<file path="config.mk">
export PLATFORM = asap7
export DESIGN_NAME = idex_stage
export DESIGN_NICKNAME = d
export VERILOG_FILES = /design/src/rtl/idex_stage_pkg.sv /design/src/rtl/idex_stage_fwd_mux.sv /design/src/rtl/idex_stage.sv
export SDC_FILE = /design/constraint.sdc
export NUM_CORES = 1
export LEC_CHECK = 0
export BUFFER_PORTS_ARGS = -buffer_cell BUFx3_ASAP7_75t_R
export CORE_MARGIN = 2
export CORE_UTILIZATION = 30
export CORNER = WC
export CTS_CLUSTER_SIZE = 14
export DETAILED_ROUTE_END_ITERATION = 8
export PLACE_DENSITY_LB_ADDON = 0.05
export SLEW_MARGIN = 20
export SYNTH_ARGS = -nofsm -noshare
export SYNTH_HDL_FRONTEND = slang
export SYNTH_HIERARCHICAL = 1
export SYNTH_MINIMUM_KEEP_SIZE = 0
export SYNTH_SLANG_ARGS = --single-unit
export TNS_END_PERCENT = 20
</file>
<file path="constraint.sdc">
# times in ps, capacitances in fF
create_clock -name clk -period 425 [get_ports clk]
set_input_delay 42.5 -clock clk [delete_from_list [all_inputs] [get_ports clk]]
set_output_delay 42.5 -clock clk [all_outputs]
set_load 5 [all_outputs]
</file>
<file path="src/rtl/idex_stage_pkg.sv">
// rtl/idex_stage_pkg.sv - shared ALU function codes, register-address width and slot states
package idex_stage_pkg;

    localparam int ALU_FUNCT_WIDTH = 4;
    localparam int REG_AW          = 5;

    // Architectural x0: reads as zero and is never a forwarding target
    localparam logic [REG_AW-1:0] ZERO_REG = '0;

    typedef enum logic [ALU_FUNCT_WIDTH-1:0] {
        ALU_ADD  = 4'd0,
        ALU_SUB  = 4'd1,
        ALU_AND  = 4'd2,
        ALU_OR   = 4'd3,
        ALU_XOR  = 4'd4,
        ALU_SLL  = 4'd5,
        ALU_SRL  = 4'd6,
        ALU_SRA  = 4'd7,
        ALU_SLT  = 4'd8,
        ALU_SLTU = 4'd9
    } alu_funct_e;

    // Occupancy of the single EX slot
    typedef enum logic {
        SLOT_EMPTY = 1'b0,
        SLOT_FULL  = 1'b1
    } slot_e;

endpackage

</file>
<file path="src/rtl/idex_stage_fwd_mux.sv">
// rtl/idex_stage_fwd_mux.sv - operand forwarding select (mem > wb > regfile, x0 forced to zero)
module fwd_mux #(
    parameter int N      = 32,
    parameter int REG_AW = idex_stage_pkg::REG_AW
) (
    input  logic [REG_AW-1:0] i_rs,
    input  logic [N-1:0]      i_rf_data,
    input  logic              i_mem_we,
    input  logic [REG_AW-1:0] i_mem_rd,
    input  logic [N-1:0]      i_mem_data,
    input  logic              i_wb_we,
    input  logic [REG_AW-1:0] i_wb_rd,
    input  logic [N-1:0]      i_wb_data,
    output logic [N-1:0]      o_data
);
    import idex_stage_pkg::*;

    // The younger MEM result wins over WB; x0 never picks up a forwarded value
    always_comb begin
        o_data = i_rf_data;
        if (i_rs == REG_AW'(ZERO_REG)) begin
            o_data = '0;
        end else if (i_mem_we && (i_mem_rd == i_rs)) begin
            o_data = i_mem_data;
        end else if (i_wb_we && (i_wb_rd == i_rs)) begin
            o_data = i_wb_data;
        end
    end

endmodule

</file>
<file path="src/rtl/idex_stage.sv">
// rtl/idex_stage.sv - ID/EX pipeline register with forwarding, immediate select and load-use stall
module idex_stage #(
    parameter int N       = 32,
    parameter int FUNCT_W = idex_stage_pkg::ALU_FUNCT_WIDTH,
    parameter int REG_AW  = idex_stage_pkg::REG_AW
) (
    input  logic               clk,
    input  logic               rst_n,
    input  logic               flush,
    input  logic               id_valid,
    output logic               id_ready,
    input  logic [REG_AW-1:0]  id_rs1,
    input  logic [REG_AW-1:0]  id_rs2,
    input  logic [N-1:0]       id_rs1_data,
    input  logic [N-1:0]       id_rs2_data,
    input  logic [N-1:0]       id_imm,
    input  logic               id_use_imm,
    input  logic [FUNCT_W-1:0] id_funct,
    input  logic [REG_AW-1:0]  id_rd,
    input  logic               id_rd_we,
    input  logic               id_is_load,
    input  logic               mem_fwd_we,
    input  logic [REG_AW-1:0]  mem_fwd_rd,
    input  logic [N-1:0]       mem_fwd_data,
    input  logic               wb_fwd_we,
    input  logic [REG_AW-1:0]  wb_fwd_rd,
    input  logic [N-1:0]       wb_fwd_data,
    output logic               ex_valid,
    input  logic               ex_ready,
    output logic [N-1:0]       ex_x,
    output logic [N-1:0]       ex_y,
    output logic [FUNCT_W-1:0] ex_funct,
    output logic [REG_AW-1:0]  ex_rd,
    output logic               ex_rd_we,
    output logic               ex_is_load,
    output logic [N-1:0]       ex_rs2_data,
    output logic               hazard_stall
);
    import idex_stage_pkg::*;

    slot_e               r_slot;
    slot_e               w_slot_nxt;
    logic [N-1:0]        r_x;
    logic [N-1:0]        r_y;
    logic [FUNCT_W-1:0]  r_funct;
    logic [REG_AW-1:0]   r_rd;
    logic                r_rd_we;
    logic                r_is_load;
    logic [N-1:0]        r_rs2_data;

    logic [N-1:0]        w_rs1_fwd;
    logic [N-1:0]        w_rs2_fwd;
    logic                w_hazard;
    logic                w_ready;
    logic                w_capture;
    logic                w_ex_valid;

    fwd_mux #(.N(N), .REG_AW(REG_AW)) u_fwd_rs1 (
        .i_rs       (id_rs1),
        .i_rf_data  (id_rs1_data),
        .i_mem_we   (mem_fwd_we),
        .i_mem_rd   (mem_fwd_rd),
        .i_mem_data (mem_fwd_data),
        .i_wb_we    (wb_fwd_we),
        .i_wb_rd    (wb_fwd_rd),
        .i_wb_data  (wb_fwd_data),
        .o_data     (w_rs1_fwd)
    );

    fwd_mux #(.N(N), .REG_AW(REG_AW)) u_fwd_rs2 (
        .i_rs       (id_rs2),
        .i_rf_data  (id_rs2_data),
        .i_mem_we   (mem_fwd_we),
        .i_mem_rd   (mem_fwd_rd),
        .i_mem_data (mem_fwd_data),
        .i_wb_we    (wb_fwd_we),
        .i_wb_rd    (wb_fwd_rd),
        .i_wb_data  (wb_fwd_data),
        .o_data     (w_rs2_fwd)
    );

    assign w_ex_valid = (r_slot == SLOT_FULL);

    // Load-use detection and decode-side handshake; rs2 only matters when it feeds y
    always_comb begin
        w_hazard = w_ex_valid && r_is_load && r_rd_we && (r_rd != REG_AW'(ZERO_REG)) && id_valid &&
                   ((r_rd == id_rs1) || (!id_use_imm && (r_rd == id_rs2)));
        w_ready   = !flush && !w_hazard && (!w_ex_valid || ex_ready);
        w_capture = id_valid && w_ready;
    end

    // Slot occupancy register; async clear drops the slot immediately
    always_ff @(posedge clk or negedge rst_n) begin
        if (!rst_n) begin
            r_slot <= SLOT_EMPTY;
        end else begin
            r_slot <= w_slot_nxt;
        end
    end

    // Next slot state: flush kills, capture fills, a consume without refill drains
    always_comb begin
        w_slot_nxt = r_slot;
        if (flush) begin
            w_slot_nxt = SLOT_EMPTY;
        end else if (w_capture) begin
            w_slot_nxt = SLOT_FULL;
        end else if (w_ex_valid && ex_ready) begin
            w_slot_nxt = SLOT_EMPTY;
        end
    end

    // Operand/control payload loads only on capture so a stalled slot stays bit-exact
    always_ff @(posedge clk or negedge rst_n) begin
        if (!rst_n) begin
            r_x        <= '0;
            r_y        <= '0;
            r_funct    <= '0;
            r_rd       <= '0;
            r_rd_we    <= 1'b0;
            r_is_load  <= 1'b0;
            r_rs2_data <= '0;
        end else if (w_capture) begin
            r_x        <= w_rs1_fwd;
            r_y        <= id_use_imm ? id_imm : w_rs2_fwd;
            r_funct    <= id_funct;
            r_rd       <= id_rd;
            r_rd_we    <= id_rd_we;
            r_is_load  <= id_is_load;
            r_rs2_data <= w_rs2_fwd;
        end
    end

    assign id_ready     = w_ready;
    assign hazard_stall = w_hazard;
    assign ex_valid     = w_ex_valid;
    assign ex_x         = r_x;
    assign ex_y         = r_y;
    assign ex_funct     = r_funct;
    assign ex_rd        = r_rd;
    assign ex_rd_we     = r_rd_we;
    assign ex_is_load   = r_is_load;
    assign ex_rs2_data  = r_rs2_data;

endmodule
</file>
## Yosys cells after proc, flatten, opt, wreduce, memory -nomap -nowiden

Cells that the tools add are included.

- Input port bits: 199
- Word-level logic and storage cells: 48
- Output and inout port bits: 110
- Flip-flop bits (word level): 108

- Equal/unequal tests: 6
- Multiplexer cells: 10
- Reduce and logical (&&, ||, !) cells: 24

Operators by type and width:

| kind | count |
|---|---|
| 32-bit two-way mux | 7 |
| 5-bit == test | 6 |
| 1-bit logical AND | 14 |
| 5-bit zero test | 2 |
| 5-bit nonzero test | 1 |
| 1-bit zero test | 4 |
| 1-bit two-way mux | 3 |
| 3-bit nonzero test | 1 |
| 1-bit logical OR | 2 |

## Longest topological paths before layout

Gate-level depths: netlist of run 1.

- Depth in word-level cells: 11
- Mapped depth: 11
- Mapped depth without buffers: 9

## Hierarchy

Netlist of run 1, hierarchy kept.

Modules (own cells, without submodules):

| module | cells an instance | instances | area an instance (um^2) |
|---|---|---|---|
| idex_stage | 609 | 1 | 85.803 |
| fwd_mux | 171 | 2 | 20.295 |

## Least setup slack after synthesis of run 1

OpenSTA, ideal clock, no wires.

- Path kind: input -> register
- From: input port id_rs2[0]
- To: register r_y[29], in the netlist ex_y[29]
- Library setup time: 37.1 ps
- Stages: 11
- Arrival time: 448.5 ps
- Slack: -60.6 ps
- Required time: 387.9 ps
- Path through: XOR2x2 > OR4x1 > NOR3x1 > BUFx2 > AO221x1 > OA211x2 > BUFx6f > NOR2x1 > AO21x1 > OA211x2 > AOI21x1

- Elaborated cells on any way between the ends: 17

RTL lines:

| what | line | RTL |
|---|---|---|
| start: declaration | idex_stage.sv:13 | `input logic [REG_AW-1:0] id_rs2,` |
| 5-bit == test | idex_stage_fwd_mux.sv:25 | `end else if (i_wb_we && (i_wb_rd == i_rs)) begin` |
| 1-bit logical AND | idex_stage_fwd_mux.sv:25 |  |
| 32-bit two-way mux | idex_stage_fwd_mux.sv:25 |  |
| 32-bit two-way mux | idex_stage_fwd_mux.sv:23 | `end else if (i_mem_we && (i_mem_rd == i_rs)) begin` |
| 32-bit two-way mux * | idex_stage_fwd_mux.sv:21 | `if (i_rs == REG_AW'(ZERO_REG)) begin` |
| net w_rs2_fwd[29] | idex_stage.sv:52 | `logic [N-1:0] w_rs2_fwd;` |
| 32-bit two-way mux * | idex_stage.sv:125 | `r_y <= id_use_imm ? id_imm : w_rs2_fwd;` |
| end signal: assignment | idex_stage.sv:125 |  |
| end: declaration | idex_stage.sv:44 | `logic [N-1:0] r_y;` |

Mark *: on every way through the listed nets, which the timed path passes. The rest lies on a longest branch.
A chain may end at the register's enable or synchronous reset.

## Worst setup path in the final report of run 1

- From: register r_rd[2], in the netlist ex_rd[2]
- To: output port id_ready

- Longest elaborated chain between the ends: 7
- Elaborated cells on any way between the ends: 11

RTL lines:

| what | line | RTL |
|---|---|---|
| start: declaration | idex_stage.sv:46 | `logic [REG_AW-1:0] r_rd;` |
| start signal: assignment | idex_stage.sv:127 | `r_rd <= id_rd;` |
| 5-bit == test / 5-bit nonzero test (equally long branches) | idex_stage.sv:87, idex_stage.sv:86 |  |
| 1-bit logical AND, on equally long branches | idex_stage.sv:87, idex_stage.sv:86 |  |
| 1-bit logical OR / 1-bit logical AND (equally long branches) | idex_stage.sv:87, idex_stage.sv:86 |  |
| 1-bit logical AND * | idex_stage.sv:86 | `w_hazard = w_ex_valid && r_is_load && r_rd_we && (r_rd != REG_AW'(ZERO_REG)) && id_valid &&` |
| 1-bit zero test * | idex_stage.sv:88 | `w_ready = !flush && !w_hazard && (!w_ex_valid \|\| ex_ready);` |
| 1-bit logical AND * (2 in series) | idex_stage.sv:88 |  |
| end: declaration | idex_stage.sv:11 | `output logic id_ready,` |

Mark *: on every way between the ends. The rest lies on a longest branch, timed or not.

==> run summary, run 1 <==
Unique cell type count in the Yosys netlist: 35
FF/Latch Area: 40.9 sq um
Switch share: 39.2%
Final core occ: 39.0%
Normalized max-slew margin: 50.3%
Total chip power: 0.797 mW
Pins Over Slew Limit: 0
Net Sw Power: 0.313 mW
DRT antenna net count: 0
Maxcap violations: 0
Clock buffer depth: 2
WP data arrival: 526 ps
Logic pwr share: 50.5%
DP Area: 152 sq um
Placed Cells incl. Taps: 1,450
Mean Syn Cell Area: 0.133 sq um
Vias per inst: 7.27
Slowest stage cell, crit path: DFFASRHQNx1
DRT Wirelength: 4970 um
M4 Track Usage GR: 4.60%
Power density over the cells: 4930 nW/um^2
Gr usage total: 9.56%
Num CTS Buffers: 9
Synth Register Bits: 108
Wirelength per Cell: 3.26 um
Die height: 24.5 um
Die Area: 601 sq um
Initial Util: 30.5%
Area Overhead vs Synth: 27.9%
LEAKAGE: 1870 nW
Via count: 11,081
PortBufs: 308
Fin crit share: 134%
Slew @ Worst Pin: 159 ps
Ratio of cells with drive above 1 in the final layout: 55.5%
Critical path peak fanout: 21
Clk pin slew, worst setup/hold paths: 50 ps
Fmax: 1760 MHz
Largest net degree at the start of global routing: 80
Ports: 309
Startpoint types: register
Sequential share of power: 33.6%
# diodes: 0
Max VDD drop: 1.58 mV
Internal: 0.482 mW
Setup violations, final: 110
PnR worst setup slack: -143 ps
Rows: 75
Setup CP Type: register to primary output
Clock sink count: 108
Synth Flop Type: DFFASRHQNx1
Clock root buffer: BUFx4
Post-route design area: 162 sq um
Critical Path RT: 383 ps
Fillers: 2,280
DRT iter0 DRCs: 336
Mapped Area: 126 sq um
CP max stage delay: 126 ps
Residual DRC: 0
RSZ-0062 raised after global routing: yes
Synthesis Warnings: 34
Minimum clock period after layout: 568 ps
Failing checks: negative setup slack
Post-synth ARST share: 100%
First-pass GRT wire length: 6980 um
Placer congestion estimate: 0.560
TritonRoute pass-1 iters: 5
Hpwl dp: 3760 um
Hold crit path type: primary input to register
Core box area: 414 sq um
Final Hold Fails: 0
Layout Cells excl Fill: 1,525
GRT M3 Usage: 15.8%
H-tree depth: 3
GRT busiest layer: M2
GRT overflow: 0
Post-Syn Instances: 951
Worst-path cell chain: AND5x2, OR5x1, BUFx10, OA21x2, BUFx6f
Worst-Skew Late Latency: 107 ps
Clock Power Share: 15.9%
CTS tree: built
Status: complete, but fails checks
Die Wd: 24.5 um
Sequential share of the synthesized area: 32.4%
Fin Clk Skew: 10.1 ps
WHS: 9.30 ps
Final nets: 1,571
M2 GRT Util: 22.5%
Area of the multi-input gates: 59.4 sq um
Vias in the first global route: 9,990
Critical path endpoint category: primary output
-- synth_stat cells, types with 10 or more instances --
cell type / count / area share (%)
AND2x2: 65 / 4.5
AO21x1: 86 / 6.0
AO21x2: 20 / 1.6
AO221x1: 60 / 6.9
AOI21x1: 34 / 3.1
BUFx12f: 14 / 2.9
BUFx2: 58 / 3.3
BUFx6f: 67 / 7.7
DFFASRHQNx1: 108 / 32
INVx1: 157 / 5.4
NOR2x1: 35 / 2.4
OA211x2: 171 / 16
XOR2x2: 10 / 1.3
-- final timing paths --
kind / from / end / slack, ps / depth (start not counted)
worst min-delay path: id_imm[29] / ex_y[29] / 9 / 5
min in group asynchronous: rst_n / ex_y[16] / 30 / 5
worst min register to register: ex_y[8] / ex_y[8] / 83 / 1
worst max-delay path: ex_rd[2] / id_ready / -143 / 5
max in group asynchronous: rst_n / ex_y[25] / 313 / 5
worst max register to register: ex_rd[2] / ex_rs2_data[0] / -123 / 8
-- kinds of logic (layout without fill, tap and decap cells) --
kind of cell    after synthesis  in the layout  share of synthesized area [%]
compound gates              390            390                           35.5
xor+xnor                     21             21                           2.72
buf+inv                     313            630                           20.7
flops                       108            108                           32.4
other cells                   1            108                         0.0346
simple gates                118            118                           8.62
-- placed cells by master, fill, tap and decap left out, types with 4 or more instances in the layout --
| cell type | instances |
|---|---|
| AO221x2 | 4 |
| BUFx4 | 9 |
| XOR2x2 | 10 |
| INVx1 | 157 |
| AOI21x1 | 34 |
| AND2x2 | 65 |
| NOR3x1 | 4 |
| XNOR2x1 | 5 |
| BUFx2 | 73 |
| BUFx4f | 4 |
| AO21x2 | 20 |
| OA21x2 | 4 |
| DFFASRHQNx1 | 108 |
| TIEHIx1 | 108 |
| BUFx5 | 6 |
| BUFx3 | 324 |
| BUFx6f | 35 |
| XNOR2x2 | 6 |
| AO221x1 | 60 |
| OA211x2 | 171 |
| NOR2x1 | 35 |
| AO21x1 | 86 |
| BUFx12f | 11 |
-- worst max-delay path: cells and delay by family, from the launching register on --
kind            cells  cell delay, ps
simple gates        2             163
flops               1             126
buf+inv             2              85
compound gates      1              45
-- final cells by class --
type | count | share of cell area, %
tie | 108 | 2.92
clock inverter | 3 | 0.171
timing repair buffer | 456 | 27.0
multi-input combinational | 529 | 36.8
clock buffer | 11 | 0.740
sequential | 108 | 25.3
tap | 150 | 2.71
inverter | 160 | 4.36
-- state kept, by name, summed over array words and instances (netlist names) --
name,count
ex_rs2_data,32
ex_y,32
ex_funct,4
ex_is_load,1
ex_rd_we,1
ex_rd,5
ex_valid,1
ex_x,32
-- power groups by stage --
| stage | Clock (mW) | Sequential, mW | Combinational, mW |
|---|---|---|---|
| 2_1_floorplan | 0 | 0.272 | 0.276 |
| 3_3_place_gp | 0 | 0.275 | 0.383 |
| 3_5_place_dp | 0 | 0.275 | 0.383 |
| 4_1_cts | 0.130 | 0.268 | 0.403 |
| 5_1_grt | 0.138 | 0.270 | 0.422 |
| 6_report | 0.127 | 0.268 | 0.403 |
-- timing repair --
item	in CTS	in global routing
setup buffers	11	1
cloned	6	2
hold endpoints to repair	72	8
pin swaps	5	4
setup endpoints to repair	110	110
hold buffers	32	8
-- per-stage QoR --
stage / setup slack, ps / setup TNS, ps
2_1_floorplan: -48.9 / -3447
3_5_place_dp: -96.5 / -8401
6_report: -143 / -11737
5_1_grt: -169 / -13606
3_3_place_gp: -96.5 / -8414
4_1_cts: -152 / -9472
-- metal layers --
metal | part of all wire, % | routed length (um)
M2 | 42 | 2100
M3 | 40 | 2000
M4 | 10 | 512
M5 | 7.1 | 352
M6 | 0 | 0
M7 | 0 | 0
Power figures use the tool's default switching activity.
==> run 2, diff against run 1 <==
Settings changed: BUFFER_PORTS_ARGS -buffer_cell BUFx3_ASAP7_75t_R to -buffer_cell BUFx4_ASAP7_75t_R, SETUP_SLACK_MARGIN set to 30.0, TNS_END_PERCENT 20 to 1.
==> run summary, run 2 (synthesis gave the netlist of run 1 again) <==
Die Wd: 24.5 um (unchanged)
Die Area: 601 sq um (unchanged)
Normalized max-slew margin: 28.4% (-22 points)
Vias in the first global route: 9,797 (-1.9%)
Commonest non-fill, non-tap cell in the layout: BUFx4
Total chip power: 0.802 mW (+0.62%)
H-tree depth: 3 (unchanged)
# diodes: 0 (unchanged)
Pins Over Slew Limit: 0 (unchanged)
Worst R2R Start: ex_rd[1]
Slew @ Worst Pin: 229 ps (+70.2 ps)
DRT iter0 DRCs: 321 (-4.5%)
Critical path endpoint category: primary output
Clock root buffer: BUFx4
Max VDD drop: 1.44 mV (-9.3%)
R2r worst-path depth: 7 (-1)
Sequential share of power: 33.4% (-0.2 points)
Worst setup startpoint: ex_rd[2]
RSZ-0062 raised after global routing: yes
Internal: 0.492 mW (+2.0%)
Ratio of cells with drive above 1 in the final layout: 54.4% (-1.1 points)
Worst-path cell chain: BUFx3, OAI22x1, OR4x1, OA21x2, BUFx6f, OA21x2, BUFx6f
Clock sink count: 108 (unchanged)
DRT Wirelength: 4800 um (-3.5%)
Clock Power Share: 16.3% (+0.4 points)
WP data arrival: 505 ps (-20 ps)
Crit path to: id_ready
Worst-Skew Late Latency: 106 ps (about the same)
Vias per inst: 7.32 (+0.73%)
GRT overflow: 0 (unchanged)
Num CTS Buffers: 9 (unchanged)
Rows: 75 (unchanged)
Critical path peak fanout: 4 (-81%)
Area Overhead vs Synth: 28.5%
Logic pwr share: 50.2% (-0.3 points)
Power density over the cells: 4940 nW/um^2 (+0.11%)
Residual DRC: 0 (unchanged)
Slowest stage cell, crit path: DFFASRHQNx1
Final nets: 1,534 (-2.4%)
Hold crit path type: primary input to register
Setup TNS: -9745 ps (+1992 ps)
Critical Path RT: 383 ps (about the same)
Clk pin slew, worst setup/hold paths: 51 ps (about the same)
Core box area: 414 sq um (unchanged)
Failing checks: negative setup slack
Initial Util: 30.5% (unchanged)
Fin crit share: 129% (-4.8 points)
Setup CP Type: register to primary output
PortBufs: 308 (unchanged)
Via count: 10,891 (-1.7%)
Wirelength per Cell: 3.23 um (-1.1%)
Reg-to-reg critical path endpoint: ex_rs2_data[25]
Switch share: 38.4% (-0.84 points)
CTS tree: built
Fin Clk Skew: 8.79 ps (-1.32 ps)
Ports: 309 (unchanged)
Largest net degree at the start of global routing: 65 (-19%)
DRT antenna net count: 0 (unchanged)
Most frequent cells in the layout: BUFx4 (312), OA211x2 (171), INVx1 (156)
LEAKAGE: 1880 nW (+0.78%)
Hpwl dp: 3730 um (-0.78%)
Fmax: 1830 MHz (+3.7%)
Gr usage total: 9.30% (-0.26 points)
Startpoint types: register
PnR worst setup slack: -123 ps (+20.3 ps)
Status: complete, but fails checks
Minimum clock period after layout: 548 ps (-20.3 ps)
TritonRoute pass-1 iters: 4 (-1)
Final Hold Fails: 0 (unchanged)
CP max stage delay: 121 ps (-4 ps)
R2R Setup Slk: -105 ps (+19 ps)
Placer congestion estimate: 0.569 (+1.7%)
Net Sw Power: 0.308 mW (-1.5%)
Setup violations, final: 110 (unchanged)
Clock buffer depth: 2 (unchanged)
Die height: 24.5 um (unchanged)
First-pass GRT wire length: 6760 um (-3.1%)
Maxcap violations: 0 (unchanged)
-- run 2: worst min-delay path by stage --
stage               depth (start not counted)     from          end  slack (ps)
floorplan                                   0    rst_n  ex_funct[0]          14
global placement                            1  ex_y[0]      ex_y[0]          84
detailed placement                          1  ex_y[3]      ex_y[3]          85
CTS                                         5    flush     ex_valid           2
global route                                5    flush     ex_valid           2
finish                                      5    flush     ex_valid          14
-- run 2: stage by stage --
step,cells,hold WS [ps],cell area (sq um),setup WS [ps],utilization (%)
floorplan,1058,14.3,131,-48.9,-
global placement,1455,84.4,157,-109,37.9
detailed placement,1455,84.6,157,-111,37.9
CTS,1488,2.15,162,-132,39.1
global route,1488,2.20,162,-148,39.2
finish,1488,13.6,162,-123,39.2
-- run 2: cell type report --
class,instances,area (sq um)
tie cells,108,4.72
fillers,2250,252
repair buffers,419,44.3
multi-input cells,529,59.5
inverters,160,7.06
flip-flops and latches,108,40.9
clock buffers,11,1.27
well taps,150,4.37
clock inverters,3,0.277
-- run 2: timing repair --
action | CTS | global route
pin swaps | 55 | 7
setup buffers | 9 | 0
hold buffers | 10 | 0
endpoints found under the setup margin | 112 | 114
endpoints found under the hold margin | 55 | 0
-- run 2: worst max-delay path: cells and delay by family (launching register included) --
family | cells | cell delay [ps]
flops | 1 | 121
buf+inv | 3 | 110
compound gates | 3 | 105
simple gates | 1 | 59
-- run 2: power groups by stage --
stage | Combinational (mW) | Clock [mW] | Sequential (mW)
detailed placement | 0.396 | 0 | 0.275
global route | 0.422 | 0.143 | 0.271
global placement | 0.396 | 0 | 0.275
finish | 0.403 | 0.131 | 0.268
CTS | 0.406 | 0.135 | 0.269
floorplan | 0.276 | 0 | 0.272
-- run 2: layer usage --
| layer | up-vias | global-route usage (%) | routed length [um] |
|---|---|---|---|
| M6 | 0 | 0 | 0 |
| M3 | 687 | 15.5 | 1970 |
| M2 | 6083 | 21.3 | 1970 |
| M7 | - | 0 | 0 |
| M4 | 189 | 4.91 | 528 |
| M1 | 3932 | - | - |
| M5 | 0 | 4.55 | 339 |
==> run 3, diff against run 2 <==
Settings changed: CORE_UTILIZATION 30 to 45, SETUP_SLACK_MARGIN 30.0 to 2.0.
==> run summary, run 3 (synthesis gave the netlist of run 1 again) <==
GRT overflow: 0 (unchanged)
Hold EP: ex_valid
# diodes: 0 (unchanged)
Maxcap violations: 0 (unchanged)
Worst-path cell chain: BUFx3, AND5x1, OR5x1, BUFx6f, BUFx3, NOR2x2, BUFx6f
Placer congestion estimate: 0.585 (+2.8%)
First-pass GRT wire length: 5940 um (-12%)
Initial Util: 46.0% (+15 points)
Setup CP Type: register to primary output
Critical path peak fanout: 3 (-1)
CTS tree: built
Hold Startpoint: ex_ready
Ratio of cells with drive above 1 in the final layout: 53.8% (-0.56 points)
Hold Crit Depth: 4 (-1)
Critical path endpoint category: primary output
Residual DRC: 0 (unchanged)
Slew @ Worst Pin: 231 ps (+2.16 ps)
Gr usage total: 11.1% (+1.8 points)
Buf/Inv on CP: 4 (+1)
Ports: 309 (unchanged)
Minimum clock period after layout: 538 ps (-10.3 ps)
Pins Over Slew Limit: 0 (unchanged)
H-tree depth: 3 (unchanged)
Clock sink count: 108 (unchanged)
Fmax: 1860 MHz (+1.9%)
Commonest non-fill, non-tap cell in the layout: BUFx4
Max VDD drop: 2.97 mV (+110%)
Fin crit share: 127% (-2.4 points)
PnR worst setup slack: -113 ps (+10.3 ps)
Final nets: 1,521 (-0.85%)
RSZ-0062 raised after global routing: yes
CP max stage delay: 107 ps (-15 ps)
Vias per inst: 7.45 (+1.8%)
LEAKAGE: 1820 nW (-3.5%)
Die Wd: 20.8 um (-15%)
Clock buffer depth: 2 (unchanged)
DRT iter0 DRCs: 325 (+1.2%)
Wirelength per Cell: 2.85 um (-12%)
DRT Wirelength: 4130 um (-14%)
Final core occ: 57.9% (+19 points)
WP data arrival: 495 ps (-10 ps)
Critical Path RT: 383 ps (about the same)
Setup violations, final: 110 (unchanged)
R2R Setup Slk: -103 ps (+2 ps)
TritonRoute pass-1 iters: 4 (unchanged)
Worst-Skew Late Latency: 101 ps (-5 ps)
Status: complete, but fails checks
Rows: 61 (-19%)
Startpoint types: register
Core box area: 275 sq um (-34%)
R2r worst-path depth: 8 (+1)
WHS: 13.0 ps (-0.631 ps)
Failing checks: negative setup slack
Area Overhead vs Synth: 25.9%
Fin Clk Skew: 8.02 ps (-0.767 ps)
Via count: 10,784 (-0.98%)
Power density over the cells: 4980 nW/um^2 (+0.80%)
Clock root buffer: BUFx4
Final Hold Fails: 0 (unchanged)
Clk pin slew, worst setup/hold paths: 48 ps (-2 ps)
Die height: 20.8 um (-15%)
Normalized max-slew margin: 27.7% (-0.68 points)
Largest net degree at the start of global routing: 65 (unchanged)
Vias in the first global route: 9,721 (-0.78%)
Most frequent cells in the layout: BUFx4 (314), OA211x2 (171), INVx1 (157)
Die Area: 431 sq um (-28%)
Num CTS Buffers: 9 (unchanged)
DRT antenna net count: 0 (unchanged)
Hpwl dp: 3150 um (-15%)
Slowest stage cell, crit path: DFFASRHQNx1
Largest delay share family, worst path: simple AND/OR/NAND/NOR gates
Hold crit path type: primary input to register
PortBufs: 308 (unchanged)
Reg-to-reg critical path endpoint: ex_y[15]
Worst R2R Start: ex_rd[0]
==> run 3: changes by cell type in the layout (fill, tap and decap cells not counted), moves of 3 or more <==
cell and change:
BUFx6f -13, BUFx4f -3, BUFx12f -3, BUFx3 +5
==> run 3: area by class of cell <==
cell class / count / area, sq um
clock inverters: 2 / 0.219
repair buffers: 406 / 41.9
clock buffers: 13 / 1.44
well taps: 122 / 3.56
multi-input cells: 529 / 59.3
tie cells: 108 / 4.72
flip-flops and latches: 108 / 40.9
fillers: 1611 / 116
inverters: 160 / 7.04
==> run 3: repair_timing <==
| item | CTS | global route |
|---|---|---|
| endpoints found under the setup margin | 110 | 110 |
| setup buffers | 11 | 0 |
| gates cloned | 2 | 0 |
| pin swaps | 21 | 0 |
| endpoints found under the hold margin | 46 | 1 |
| hold buffers | 8 | 1 |
==> run 3: layer usage <==
layer,vias to the layer above,track usage [%],wire (um)
M2,5807,24.0,1440
M7,-,0,0
M3,867,19.5,1720
M6,0,0,0
M1,3904,-,-
M5,0,6.07,369
M4,206,5.77,592
==> run 3: worst max-delay path by stage <==
stage                    from            to  slack (ps)  cells after the start
floorplan           id_rs2[4]      ex_y[29]         -49                     11
global placement    id_rs2[3]       ex_y[1]         -99                     12
detailed placement  id_rs2[3]       ex_y[0]        -101                     12
CTS                  ex_rd[1]  hazard_stall        -114                      7
global route         ex_rd[0]  hazard_stall        -129                      7
finish               ex_rd[0]  hazard_stall        -113                      7
==> run 3: power breakdown <==
group	switching [mW]	internal [mW]
logic	0.198	0.194
clock network	0.0807	0.0502
registers	0.0191	0.248
total	0.298	0.492
==> run 3: worst register-to-register path: cells and delay by family, from the launching register on <==
kind | cells | stage delay, ps
AOI/OAI and AO/OA | 2 | 69
buffers and inverters | 4 | 212
DFF | 1 | 107
and+or+nand+nor | 2 | 133
==> run 3: per-stage QoR <==
stage | setup WS [ps] | setup TNS [ps] | total power [mW] | std cells | instance area [sq um]
after floorplan | -48.9 | -3447 | 0.548 | 1058 | 131
after global placement | -99.1 | -8546 | 0.658 | 1411 | 155
after detailed placement | -101 | -8656 | 0.660 | 1411 | 155
after CTS | -114 | -9220 | 0.794 | 1447 | 159
after global routing | -129 | -10310 | 0.819 | 1448 | 159
final | -113 | -9098 | 0.792 | 1448 | 159
